File: config.mk
export PLATFORM = ihp-sg13g2
export DESIGN_NAME = angle_bcd_source
export DESIGN_NICKNAME = d
export VERILOG_FILES = /design/src/rtl/angle_bcd_source.sv
export SDC_FILE = /design/constraint.sdc
export NUM_CORES = 1
export LEC_CHECK = 0
export ABC_AREA = 1
export BUFFER_PORTS_ARGS = -buffer_cell sg13g2_buf_2
export CORE_AREA = 20 20 125 128
export DETAILED_ROUTE_END_ITERATION = 7
export DIE_AREA = 0 0 145 148
export HOLD_SLACK_MARGIN = 0.1
export PLACE_DENSITY = 0.7
export SETUP_SLACK_MARGIN = 0.4
export SKIP_LAST_GASP = 1
export SLEW_MARGIN = 20
export SYNTH_ARGS = -nofsm -noshare
export SYNTH_HDL_FRONTEND = slang
export SYNTH_SLANG_ARGS = --single-unit
File: constraint.sdc
create_clock -name clock -period 2.4 [get_ports clock]
set_input_delay 0.24 -clock clock [delete_from_list [all_inputs] [get_ports clock]]
set_output_delay 0.24 -clock clock [all_outputs]
set_load 0.01 [all_outputs]
File: src/rtl/angle_bcd_source.sv
// angle_bcd_source: selects one of three angles and converts it to four BCD digits
module angle_bcd_source #(
  parameter int WIDTH = 10
) (
  input  logic             clock,
  input  logic             resetn,
  input  logic [WIDTH-1:0] R1,
  input  logic [WIDTH-1:0] R2,
  input  logic [WIDTH-1:0] R3,
  input  logic             change,
  output logic [3:0]       digit3,
  output logic [3:0]       digit2,
  output logic [3:0]       digit1,
  output logic [3:0]       digit0,
  output logic [1:0]       src,
  output logic             valid
);
  typedef enum logic [1:0] {IDLE, SHIFT, DONE} state_t;
  state_t           r_state, w_next;
  logic [1:0]       r_sel, r_tag;
  logic             r_change_q, w_edge;
  logic [WIDTH-1:0] r_bin, w_pick;
  logic [15:0]      r_bcd, w_adj;
  logic [3:0]       r_cnt;
  assign w_edge = change & ~r_change_q;
  assign w_pick = r_sel == 2'd0 ? R1 : r_sel == 2'd1 ? R2 : R3;
  for (genvar g = 0; g < 4; g++) begin : g_adj
    assign w_adj[4*g+:4] = r_bcd[4*g+:4] >= 4'd5 ? r_bcd[4*g+:4] + 4'd3 : r_bcd[4*g+:4];
  end
  // button edge detection advances the selection 0->1->2->0
  always_ff @(posedge clock) begin
    if (!resetn) begin
      r_change_q <= 1'b1;
      r_sel      <= 2'd0;
    end else begin
      r_change_q <= change;
      if (w_edge) r_sel <= r_sel == 2'd2 ? 2'd0 : r_sel + 2'd1;
    end
  end
  // state register
  always_ff @(posedge clock) begin
    if (!resetn) r_state <= IDLE;
    else         r_state <= w_next;
  end
  // next state: one IDLE sample, WIDTH shifts, one DONE publish
  always_comb begin
    w_next = r_state;
    case (r_state)
      IDLE:    w_next = SHIFT;
      SHIFT:   w_next = r_cnt == 4'(WIDTH - 1) ? DONE : SHIFT;
      default: w_next = IDLE;
    endcase
  end
  // double-dabble datapath and registered outputs
  always_ff @(posedge clock) begin
    if (!resetn) begin
      r_bin  <= '0;
      r_bcd  <= '0;
      r_cnt  <= '0;
      r_tag  <= 2'd0;
      digit3 <= 4'd0;
      digit2 <= 4'd0;
      digit1 <= 4'd0;
      digit0 <= 4'd0;
      src    <= 2'd0;
      valid  <= 1'b0;
    end else begin
      valid <= r_state == DONE;
      case (r_state)
        IDLE: begin
          r_bin <= w_pick;
          r_tag <= r_sel;
          r_bcd <= '0;
          r_cnt <= '0;
        end
        SHIFT: begin
          {r_bcd, r_bin} <= {w_adj, r_bin} << 1;
          r_cnt          <= r_cnt + 4'd1;
        end
        default: begin
          {digit3, digit2, digit1, digit0} <= r_bcd;
          src                              <= r_tag;
        end
      endcase
    end
  end
endmodule

==> flow_metrics.py, run 1 <==
metrics = {
    "status": {
        "status": "finished clean",
    },
    "synth": {
        "synth_seq_area_share": 0.5687,
        "synth_comb_area_leader": "simple AND/OR/NAND/NOR gates",
        "yosys.area_share.simple": 0.2215,
        "synth_ff_type": "dfrbpq_1",
        "synth_area_leaders": "dfrbpq_1 (57%), nand2_1 (14%), o21ai_1 (6.4%), inv_1 (4.3%), nand3_1 (3.8%)",
        "synth_top_area_frac": 0.5687,
        "synth_common_cells": "nand2_1 (94), dfrbpq_1 (56), inv_1 (38)",
        "synth_top_cell_by_area": "dfrbpq_1",
        "syn_inst": 312,
        "syn_area_per_cell_sq_um": 15.46,
        "yosysMostFrequentCell": "nand2_1",
        "ys_ff_latch": 56,
        "mappedNetlistArea_sq_um": 4824,
        "synthXorXnorAreaFrac": 0.01504,
        "synth_compound_area_frac": 0.1248,
        "synth_cell_types": 20,
        "synth_warnings": 1,
        "synthMuxAreaShare": 0,
    },
    "clocking": {
        "clock_latency_ns": 0.23,
        "post-cts-setup-buffer-count": 0,
        "root_buffer": "buf_4",
        "ctsHoldBuffers": 0,
        "cts_sinks": 56,
        "cts_resized": 0,
        "cts_tree": "done",
        "cts-buffers-inserted": 9,
        "htreeDepth": 3,
        "clk_transition_reported_paths_ns": 0.05,
        "max-clock-path-buffers": 2,
    },
    "routing": {
        "drtAntennaViolNets": 0,
        "routed-via-count": 2188,
        "wl_microns": 8095,
        "drt_iter0_markers": 117,
        "drc_errors": 0,
        "wl_per_cell_microns": 18.83,
        "drtPass1Iterations": 4,
        "vias_per_cell": 5.088,
    },
    "worst_setup_path": {
        "critPathTopFamily": "buffers and inverters",
        "cp.buffers_inverters": 4,
        "crit_fanout": 7,
        "crit_slowest_cell": "dfrbpq_1",
        "r2r_cells": 7,
        "worstSetupPathType": "reg -> reg",
        "cp-end-kind": "flop",
        "path_depth": 7,
        "arrival_ns": 1.18,
        "ff2ff_setup_slack_ns": 1.32,
        "worstPathRequired_ns": 2.50,
        "crit_path_max_incr_delay_ns": 0.22,
        "critPathLaunchType": "flop",
        "crit_chain": "inv_1, nor2_2, inv_2, nor2_2, buf_1, inv_1, o21ai_1",
    },
    "pwr": {
        "p_per_area_nw_per_um2": 290.3,
        "power_w": 0.001684,
        "ir_worst_vdd_mv": 2.414,
        "power.leakage_nw": 326.4,
    },
    "sta": {
        "finalSetupViolCount": 0,
        "max_clock_freq_mhz": 924.9,
        "drv_fanout": 0,
        "layout_min_cycle_time_ns": 1.081,
        "skew_ns": 0.004106,
        "rsz0062_at_grt": "false",
        "min_period_over_period": 0.4505,
        "whs_ns": 0.1783,
        "slew_headroom": 0.9232,
        "worst_pin_slew_ns": 0.1925,
        "final-max-slew-violation-count": 0,
        "finalSetupTns_ns": 0,
        "hold_violations": 0,
    },
    "place": {
        "dp_hpwl_microns": 6502,
        "post_dp_cell_area_sq_um": 5672,
        "port_buffers": 51,
        "gp_congestion": 0.5656,
    },
    "global_routing": {
        "grt_usage": 0.05445,
        "grt_pass1_wl_microns": 13340,
        "top_usage_layer": "Metal2",
        "grtUsagemetal3": 0.08900,
        "grt_start_max_net_pins": 9,
        "grtUsagemetal2": 0.1346,
        "overflow": 0,
        "grt_pass1_vias": 2305,
        "use_metal4": 0,
        "antenna_found_initial": 0,
    },
    "die": {
        "dieWidth_microns": 145,
        "dieArea_sq_um": 21460,
        "die_h_microns": 148,
        "tapCellCount": 0,
        "core.rowCount": 27,
        "io-pin-count": 52,
        "core_sq_um": 10680,
        "start_util": 0.4517,
    },
    "cells_and_area": {
        "num_antenna_cells": 0,
        "postLayoutCoreUtil": 0.5433,
        "design_area_sq_um": 5802,
        "drive_gt1_frac": 0.1488,
        "area_growth_pct": 20.27,
        "nets": 465,
    },
    "hold_path": {
        "hold_depth": 3,
        "hold_class": "in -> reg",
    },
    "job": {
        "maxCapViolCount": 0,
    },
}
-- per-layer routing --
| layer | vias up | share of wire | wire length, microns |
|---|---|---|---|
| Metal2 | 931 | 0.52 | 4211 |
| Metal5 | - | 0 | 0 |
| Metal3 | 22 | 0.47 | 3778 |
| Metal4 | 0 | 0.013 | 106 |
| Metal1 | 1235 | - | - |
-- layout make-up --
class	count	area [sq um]
timing repair buffer	65	564.3
sequential	56	2743
fill	610	4877
multi-input combinational	205	1744
tie	56	406.4
clock buffer	9	130.6
inverter	39	214.1
-- per-stage QoR --
step,instances,setup WS [ns]
2_1_floorplan,367,1.528
3_5_place_dp,421,1.203
4_1_cts,430,1.302
3_3_place_gp,421,1.241
5_1_grt,430,1.215
6_report,430,1.319
-- placed cells by master, fill, tap and decap left out --
cell type / n
o21ai_1: 34
xor2_1: 1
nor2_2: 3
xnor2_1: 4
nand3_1: 20
a22oi_1: 12
nor2_1: 10
buf_4: 9
and3_1: 1
nand3b_1: 4
dfrbpq_1: 56
inv_2: 1
a21oi_1: 18
buf_1: 14
nor3_1: 3
tiehi: 56
inv_1: 38
nand2_1: 94
buf_2: 51
and2_1: 1
-- cell families (layout without fill, tap and decap cells) --
group,Yosys count,after routing
compound gates,64,64
xor+xnor,5,5
buf+inv,50,113
flops,56,56
other cells,1,56
simple gates,136,136
-- path summary, 6_finish.rpt --
path / to / from
max: r_bcd[0] / r_state[0]
min: r_change_q / change
max reg2reg: r_bcd[0] / r_state[0]
min reg2reg: src[0] / src[0]
-- power breakdown --
part	switching (W)	total, W	internal (W)
sequential	0.00000690	0.00128	0.00128
clock	0.000185	0.000323	0.000138
combinational	0.0000475	0.0000776	0.0000301
-- worst min-delay path, stage by stage --
cell and delay (ns):
buf_2 0.06, inv_1 0.04, nand2_1 0.04
-- sequential cells by signal, summed over array words and instances (netlist names), 4 cells and up --
register and flops:
r_bcd 16, r_bin 10, digit0 4, digit1 4, digit2 4, digit3 4, r_cnt 4
No activity file was read; power rests on OpenSTA's default activity.
==> run 2: changes to the inputs <==
- ABC_AREA: 1 -> 0
- CORE_AREA: 20 20 125 128 -> 20 20 129 132
- DIE_AREA: 0 0 145 148 -> 0 0 149 152
- PLACE_DENSITY: 0.7 -> 0.72
- clock period: 2.4 -> 0.92 ns (I/O delays scaled with it)
==> run 2 against run 1 <==
  * Register-to-register slack worse by 1.3 ns
  * Clock-buffer cell count is 7 higher
  * Combinational power grew to 4.0 times the previous value
  * Clock power grew to 3.0 times the previous value
  * Clock skew is 0.0016 ns higher
  * Critical endpoint is now digit2[2]
  * Wire length is 28% higher
  * Critical path type unchanged
  * Design area is 28% higher
==> flow_metrics.py, run 2 <==
metrics = {
    "status": {
        "status": "finished clean",
    },
    "cells_and_area": {
        "regArea_sq_um": 2760,
        "layout_commonest_cell": "buf_2",
        "nets": 542,
        "regMostFlops": "r_bcd",
        "fin_cells": 514,
        "largest_reg_flops": 16,
        "top_regs": "r_bcd x16, r_bin x10",
        "area_growth_pct": 43.83,
        "drive_gt1_frac": 0.2626,
        "fill_cells": 595,
        "final_cell_mix": "buf_2 (57), tiehi (56), nand2_1 (51)",
        "num_antenna_cells": 0,
        "multi_input_area_sq_um": 2344,
        "design_area_sq_um": 7443,
    },
    "worst_setup_path": {
        "worstSetupPathType": "reg -> reg",
        "r2r_start": "r_state[1]",
        "arrival_ns": 0.97,
        "crit_fanout": 7,
        "worstPathRequired_ns": 1.01,
        "crit_path_start": "r_state[1]",
        "critPathLaunchType": "flop",
        "r2r_end": "digit2[2]",
        "ff2ff_setup_slack_ns": 0.05,
        "cp-end-kind": "flop",
        "r2r_cells": 6,
    },
    "clocking": {
        "clock_latency_ns": 0.23,
        "root_buffer": "buf_4",
        "cts-buffers-inserted": 9,
        "clk_transition_reported_paths_ns": 0.05,
        "htreeDepth": 3,
        "cts_tree": "done",
        "cts_sinks": 56,
        "max-clock-path-buffers": 2,
    },
    "place": {
        "dp.cells": 456,
        "port_buffers": 51,
        "post-place-ws_ns": 0.03888,
        "post_dp_cell_area_sq_um": 6260,
        "gp_congestion": 0.4810,
        "dp_hpwl_microns": 7531,
    },
    "pwr": {
        "netSwitchingPower_w": 0.0006794,
        "p_per_area_nw_per_um2": 620.8,
        "seqPwrFrac": 0.725,
        "pwr-share-clk": 0.207,
        "power.leakage_nw": 304.4,
        "power_w": 0.004621,
        "ir_worst_vdd_mv": 7.292,
        "p_sw_frac": 0.1470,
        "combPwrFrac": 0.068,
        "p_int_w": 0.003941,
    },
    "global_routing": {
        "grt_start_max_net_pins": 9,
        "grt_pass1_vias": 2724,
        "overflow": 0,
        "grt_pass1_wl_microns": 15980,
        "antenna_found_initial": 0,
        "grt_usage": 0.06027,
    },
    "sta": {
        "skew_ns": 0.005677,
        "slew_headroom": 0.9355,
        "fin_ws_ns": 0.04598,
        "layout_min_cycle_time_ns": 0.8740,
        "max_clock_freq_mhz": 1144,
        "min_period_over_period": 0.9500,
        "finalSetupViolCount": 0,
        "drv_fanout": 0,
        "hold_violations": 0,
        "whs_ns": 0.1100,
        "final-max-slew-violation-count": 0,
        "rsz0062_at_grt": "true",
        "worst_pin_slew_ns": 0.1617,
    },
    "die": {
        "dieArea_sq_um": 22650,
        "core.rowCount": 28,
        "core_sq_um": 11480,
        "tapCellCount": 0,
        "io-pin-count": 52,
        "dieWidth_microns": 149,
        "die_h_microns": 152,
        "start_util": 0.4507,
    },
    "synth": {
        "mappedNetlistArea_sq_um": 5175,
        "syn_area_per_cell_sq_um": 15.73,
        "ys_ff_latch": 56,
        "yosysMostFrequentCell": "dfrbpq_1",
        "synth_top_cell_by_area": "dfrbpq_1",
        "synth_common_cells": "dfrbpq_1 (56), nand2_1 (54), nor2_1 (35)",
        "synth_seq_area_share": 0.5302,
        "synth_area_leaders": "dfrbpq_1 (53%), nand2_1 (7.6%), a21oi_1 (6.0%), nand2b_1 (5.8%), nor2_1 (4.9%)",
        "syn_inst": 329,
        "synth_top_area_frac": 0.5302,
        "synth_cell_types": 26,
        "synth_warnings": 1,
        "synth_ff_type": "dfrbpq_1",
    },
    "routing": {
        "dr_wl_metal3_microns": 4101,
        "wl_per_cell_microns": 20.22,
        "drtAntennaViolNets": 0,
        "vias_per_cell": 5.253,
        "drtPass1Iterations": 4,
        "drt_iter0_markers": 142,
        "drc_errors": 0,
        "routed-via-count": 2700,
        "wl_metal2_microns": 6014,
        "wl_metal4_microns": 275,
        "wl_microns": 10390,
    },
    "hold_path": {
        "min-delay-start": "change",
        "hold_class": "in -> reg",
        "worstHoldEndpoint": "r_sel[1]",
        "hold_depth": 5,
    },
    "job": {
        "maxCapViolCount": 0,
    },
}
[run 2: worst max path at each step]
stage                      to  slack, ns  cells after the start
finish              digit2[2]       0.05                      6
global route         r_bin[9]     -0.002                      5
CTS                  r_bin[6]       0.06                      5
detailed placement  digit2[2]       0.04                      5
global placement     r_bin[7]       0.06                      4
floorplan            r_bin[1]       0.14                      4
[run 2: per-layer routing]
metal   global-route usage  vias up  part of all wire
Metal1                   -     1470                 -
Metal2              0.1581     1180              0.58
Metal3             0.09008       50              0.39
Metal4                   0        0             0.026
Metal5                   0        -                 0
[run 2: layout make-up]
class | instances | area share
repair buffers | 133 | 0.2316
clock buffers | 16 | 0.02438
multi-input cells | 249 | 0.3150
tie cells | 56 | 0.05461
inverters | 4 | 0.003657
flip-flops and latches | 56 | 0.3708
[run 2: through the flow]
step / TNS [ns] / utilization
2_1_floorplan: 0 / -
5_1_grt: -0.002010 / 0.6482
3_5_place_dp: 0 / 0.5452
3_3_place_gp: 0 / 0.5452
6_report: 0 / 0.6482
4_1_cts: 0 / 0.5999
[run 2: power groups by stage]
stage | registers [W] | clock network, W | logic, W
2_1_floorplan | 0.00339 | 0 | 0.000162
3_3_place_gp | 0.00340 | 0 | 0.000234
3_5_place_dp | 0.00340 | 0 | 0.000237
4_1_cts | 0.00335 | 0.000993 | 0.000281
5_1_grt | 0.00335 | 0.00107 | 0.000348
6_report | 0.00335 | 0.000957 | 0.000314
[run 2: what timing repair did]
action	4_1_cts	5_1_grt
endpoints found under the hold margin	1	0
resized for setup	40	49
hold buffers	1	0
pin swaps	22	26
setup buffers	30	11
endpoints found under the setup margin	74	74
[run 2: critical path, cell delays in order (launching register included)]
cell	delay (ns)
dfrbpq_2	0.23
buf_2	0.09
buf_8	0.09
buf_16	0.08
buf_16	0.07
nand2b_1	0.08
a21oi_1	0.09
[run 2: logic make-up (layout without fill, tap and decap cells)]
kind of cell              count (synthesis)  after routing  share of synthesized area
and+or+nand+nor                         171            171                     0.2816
AOI/OAI and AO/OA                        74             74                     0.1360
DFF                                      56             56                     0.5302
buffers and inverters                    23            153                    0.03892
xor gates and xnor gates                  3              3                   0.008416
other                                     1             56                   0.001403
muxes                                     1              1                   0.003507
==> run 3: changes to the inputs <==
- CORE_AREA: 20 20 129 132 -> 18 18 127 130
- DIE_AREA: 0 0 149 152 -> 0 0 145 148
==> run 3 against run 2 <==
  * Critical path type unchanged
  * Clock power rose by 2.6%
  * Total power rose by 0.26%
  * Non-clock buffer count fell by 6
  * Largest power group unchanged
  * Die area fell by 5.2%
  * Core utilization shrank 4.9 points
  * Clock-buffer cell count stayed put
  * Register-to-register slack hardly changed
==> flow_metrics.py, run 3 (same netlist as run 2, synthesis figures left out) <==
metrics = {
    "worst_setup_path": {
        "r2r_cells": 6,
        "worstPathRequired_ns": 1.04,
        "crit_fanout": 6,
        "cp-end-kind": "flop",
        "worstSetupPathType": "reg -> reg",
        "arrival_ns": 1.01,
        "critPathLaunchType": "flop",
    },
    "place": {
        "gp_congestion": 0.4725,
        "dp_hpwl_microns": 7424,
        "port_buffers": 51,
    },
    "routing": {
        "drt_iter0_markers": 180,
        "drtAntennaViolNets": 0,
        "wl_per_cell_microns": 20.57,
        "wl_microns": 10450,
        "vias_per_cell": 5.337,
        "drtPass1Iterations": 4,
        "routed-via-count": 2711,
        "drc_errors": 0,
    },
    "cells_and_area": {
        "drive_gt1_frac": 0.2539,
        "regMostFlops": "r_bcd",
        "top_regs": "r_bcd x16, r_bin x10",
        "num_antenna_cells": 0,
        "nets": 536,
        "area_growth_pct": 37.73,
        "layout_commonest_cell": "buf_2",
        "largest_reg_flops": 16,
        "fill_cells": 662,
        "final_cell_mix": "buf_2 (64), tiehi (56), nand2_1 (50)",
    },
    "die": {
        "start_util": 0.4352,
        "io-pin-count": 52,
        "core.rowCount": 29,
        "dieArea_sq_um": 21460,
        "die_h_microns": 148,
        "core_sq_um": 11890,
        "tapCellCount": 0,
        "dieWidth_microns": 145,
    },
    "pwr": {
        "netSwitchingPower_w": 0.0007058,
        "ir_worst_vdd_mv": 20.79,
        "p_int_w": 0.003926,
        "power.leakage_nw": 335.5,
        "seqPwrFrac": 0.723,
        "p_per_area_nw_per_um2": 650.0,
        "combPwrFrac": 0.065,
        "pwr-share-clk": 0.212,
        "p_sw_frac": 0.1524,
    },
    "sta": {
        "final-max-slew-violation-count": 0,
        "rsz0062_at_grt": "true",
        "finalSetupViolCount": 0,
        "slew_headroom": 0.9339,
        "skew_ns": 0.007314,
        "max_clock_freq_mhz": 1130,
        "finalSetupTns_ns": 0,
        "layout_min_cycle_time_ns": 0.8850,
        "drv_fanout": 0,
        "whs_ns": 0.05672,
        "min_period_over_period": 0.9619,
        "hold_violations": 0,
        "worst_pin_slew_ns": 0.1656,
    },
    "global_routing": {
        "antenna_found_initial": 0,
        "grt_usage": 0.06797,
        "grt_start_max_net_pins": 9,
        "overflow": 0,
        "grt_pass1_vias": 2742,
        "grt_pass1_wl_microns": 16920,
    },
    "hold_path": {
        "hold_depth": 2,
        "hold_class": "in -> reg",
    },
    "clocking": {
        "cts-buffers-inserted": 9,
        "clock_latency_ns": 0.24,
        "clk_transition_reported_paths_ns": 0.05,
        "htreeDepth": 3,
        "root_buffer": "buf_4",
        "cts_sinks": 56,
        "ctsHoldBuffers": 1,
        "max-clock-path-buffers": 2,
        "cts_tree": "done",
    },
    "status": {
        "status": "finished clean",
    },
    "job": {
        "maxCapViolCount": 0,
    },
}
[run 3: repair_timing]
item,in CTS,in global routing
gates resized for setup,39,33
endpoints found under the hold margin,4,4
endpoints found under the setup margin,74,74
setup buffers,30,11
pin swaps,10,17
[run 3: routing by layer]
layer	global-route usage	wire length (microns)	vias up
Metal1	-	-	1461
Metal2	0.1950	6321	1187
Metal3	0.09147	3934	61
Metal4	0.0002201	186	2
Metal5	0	6	-
[run 3: final timing paths]
path                      to  startpoint  slack, ns
setup reg to reg    r_bcd[3]  r_state[1]       0.04
hold / removal    r_change_q      resetn       0.06
setup / recovery    r_bcd[3]  r_state[1]       0.04
hold reg to reg    digit3[0]   digit3[0]       0.31
[run 3: power by group through the flow]
stage          clock, W  sequential [W]  combinational [W]
2_1_floorplan         0         0.00339           0.000162
3_3_place_gp          0         0.00340           0.000239
3_5_place_dp          0         0.00340           0.000244
4_1_cts         0.00101         0.00335           0.000280
5_1_grt         0.00110         0.00334           0.000331
6_report       0.000982         0.00335           0.000302
[run 3: cell type report]
| class | count | area, sq um | share of cell area |
|---|---|---|---|
| flip-flops and latches | 56 | 2758 | 0.3870 |
| multi-input cells | 249 | 2333 | 0.3274 |
| repair buffers | 127 | 1421 | 0.1993 |
| tie cells | 56 | 406.4 | 0.05703 |
| clock buffers | 16 | 181.4 | 0.02546 |
| inverters | 4 | 27.22 | 0.003819 |
[run 3: per-stage QoR]
step	setup WS [ns]	power, W	utilization	instance area [sq um]	cells
2_1_floorplan	0.1364	0.003551	-	5743	384
3_3_place_gp	0.05213	0.003634	0.5214	6200	450
3_5_place_dp	0.04171	0.003642	0.5214	6200	450
4_1_cts	0.05331	0.004635	0.5764	6855	497
5_1_grt	-0.01383	0.004780	0.5993	7127	508
6_report	0.03504	0.004633	0.5993	7127	508
[run 3: critical path, cell delays in order, from the launching register on]
cell and delay, ns:
dfrbpq_2 0.23, buf_8 0.09, nand2b_2 0.11, nor2_2 0.11, buf_8 0.10, nand3_1 0.09, nand2_1 0.05
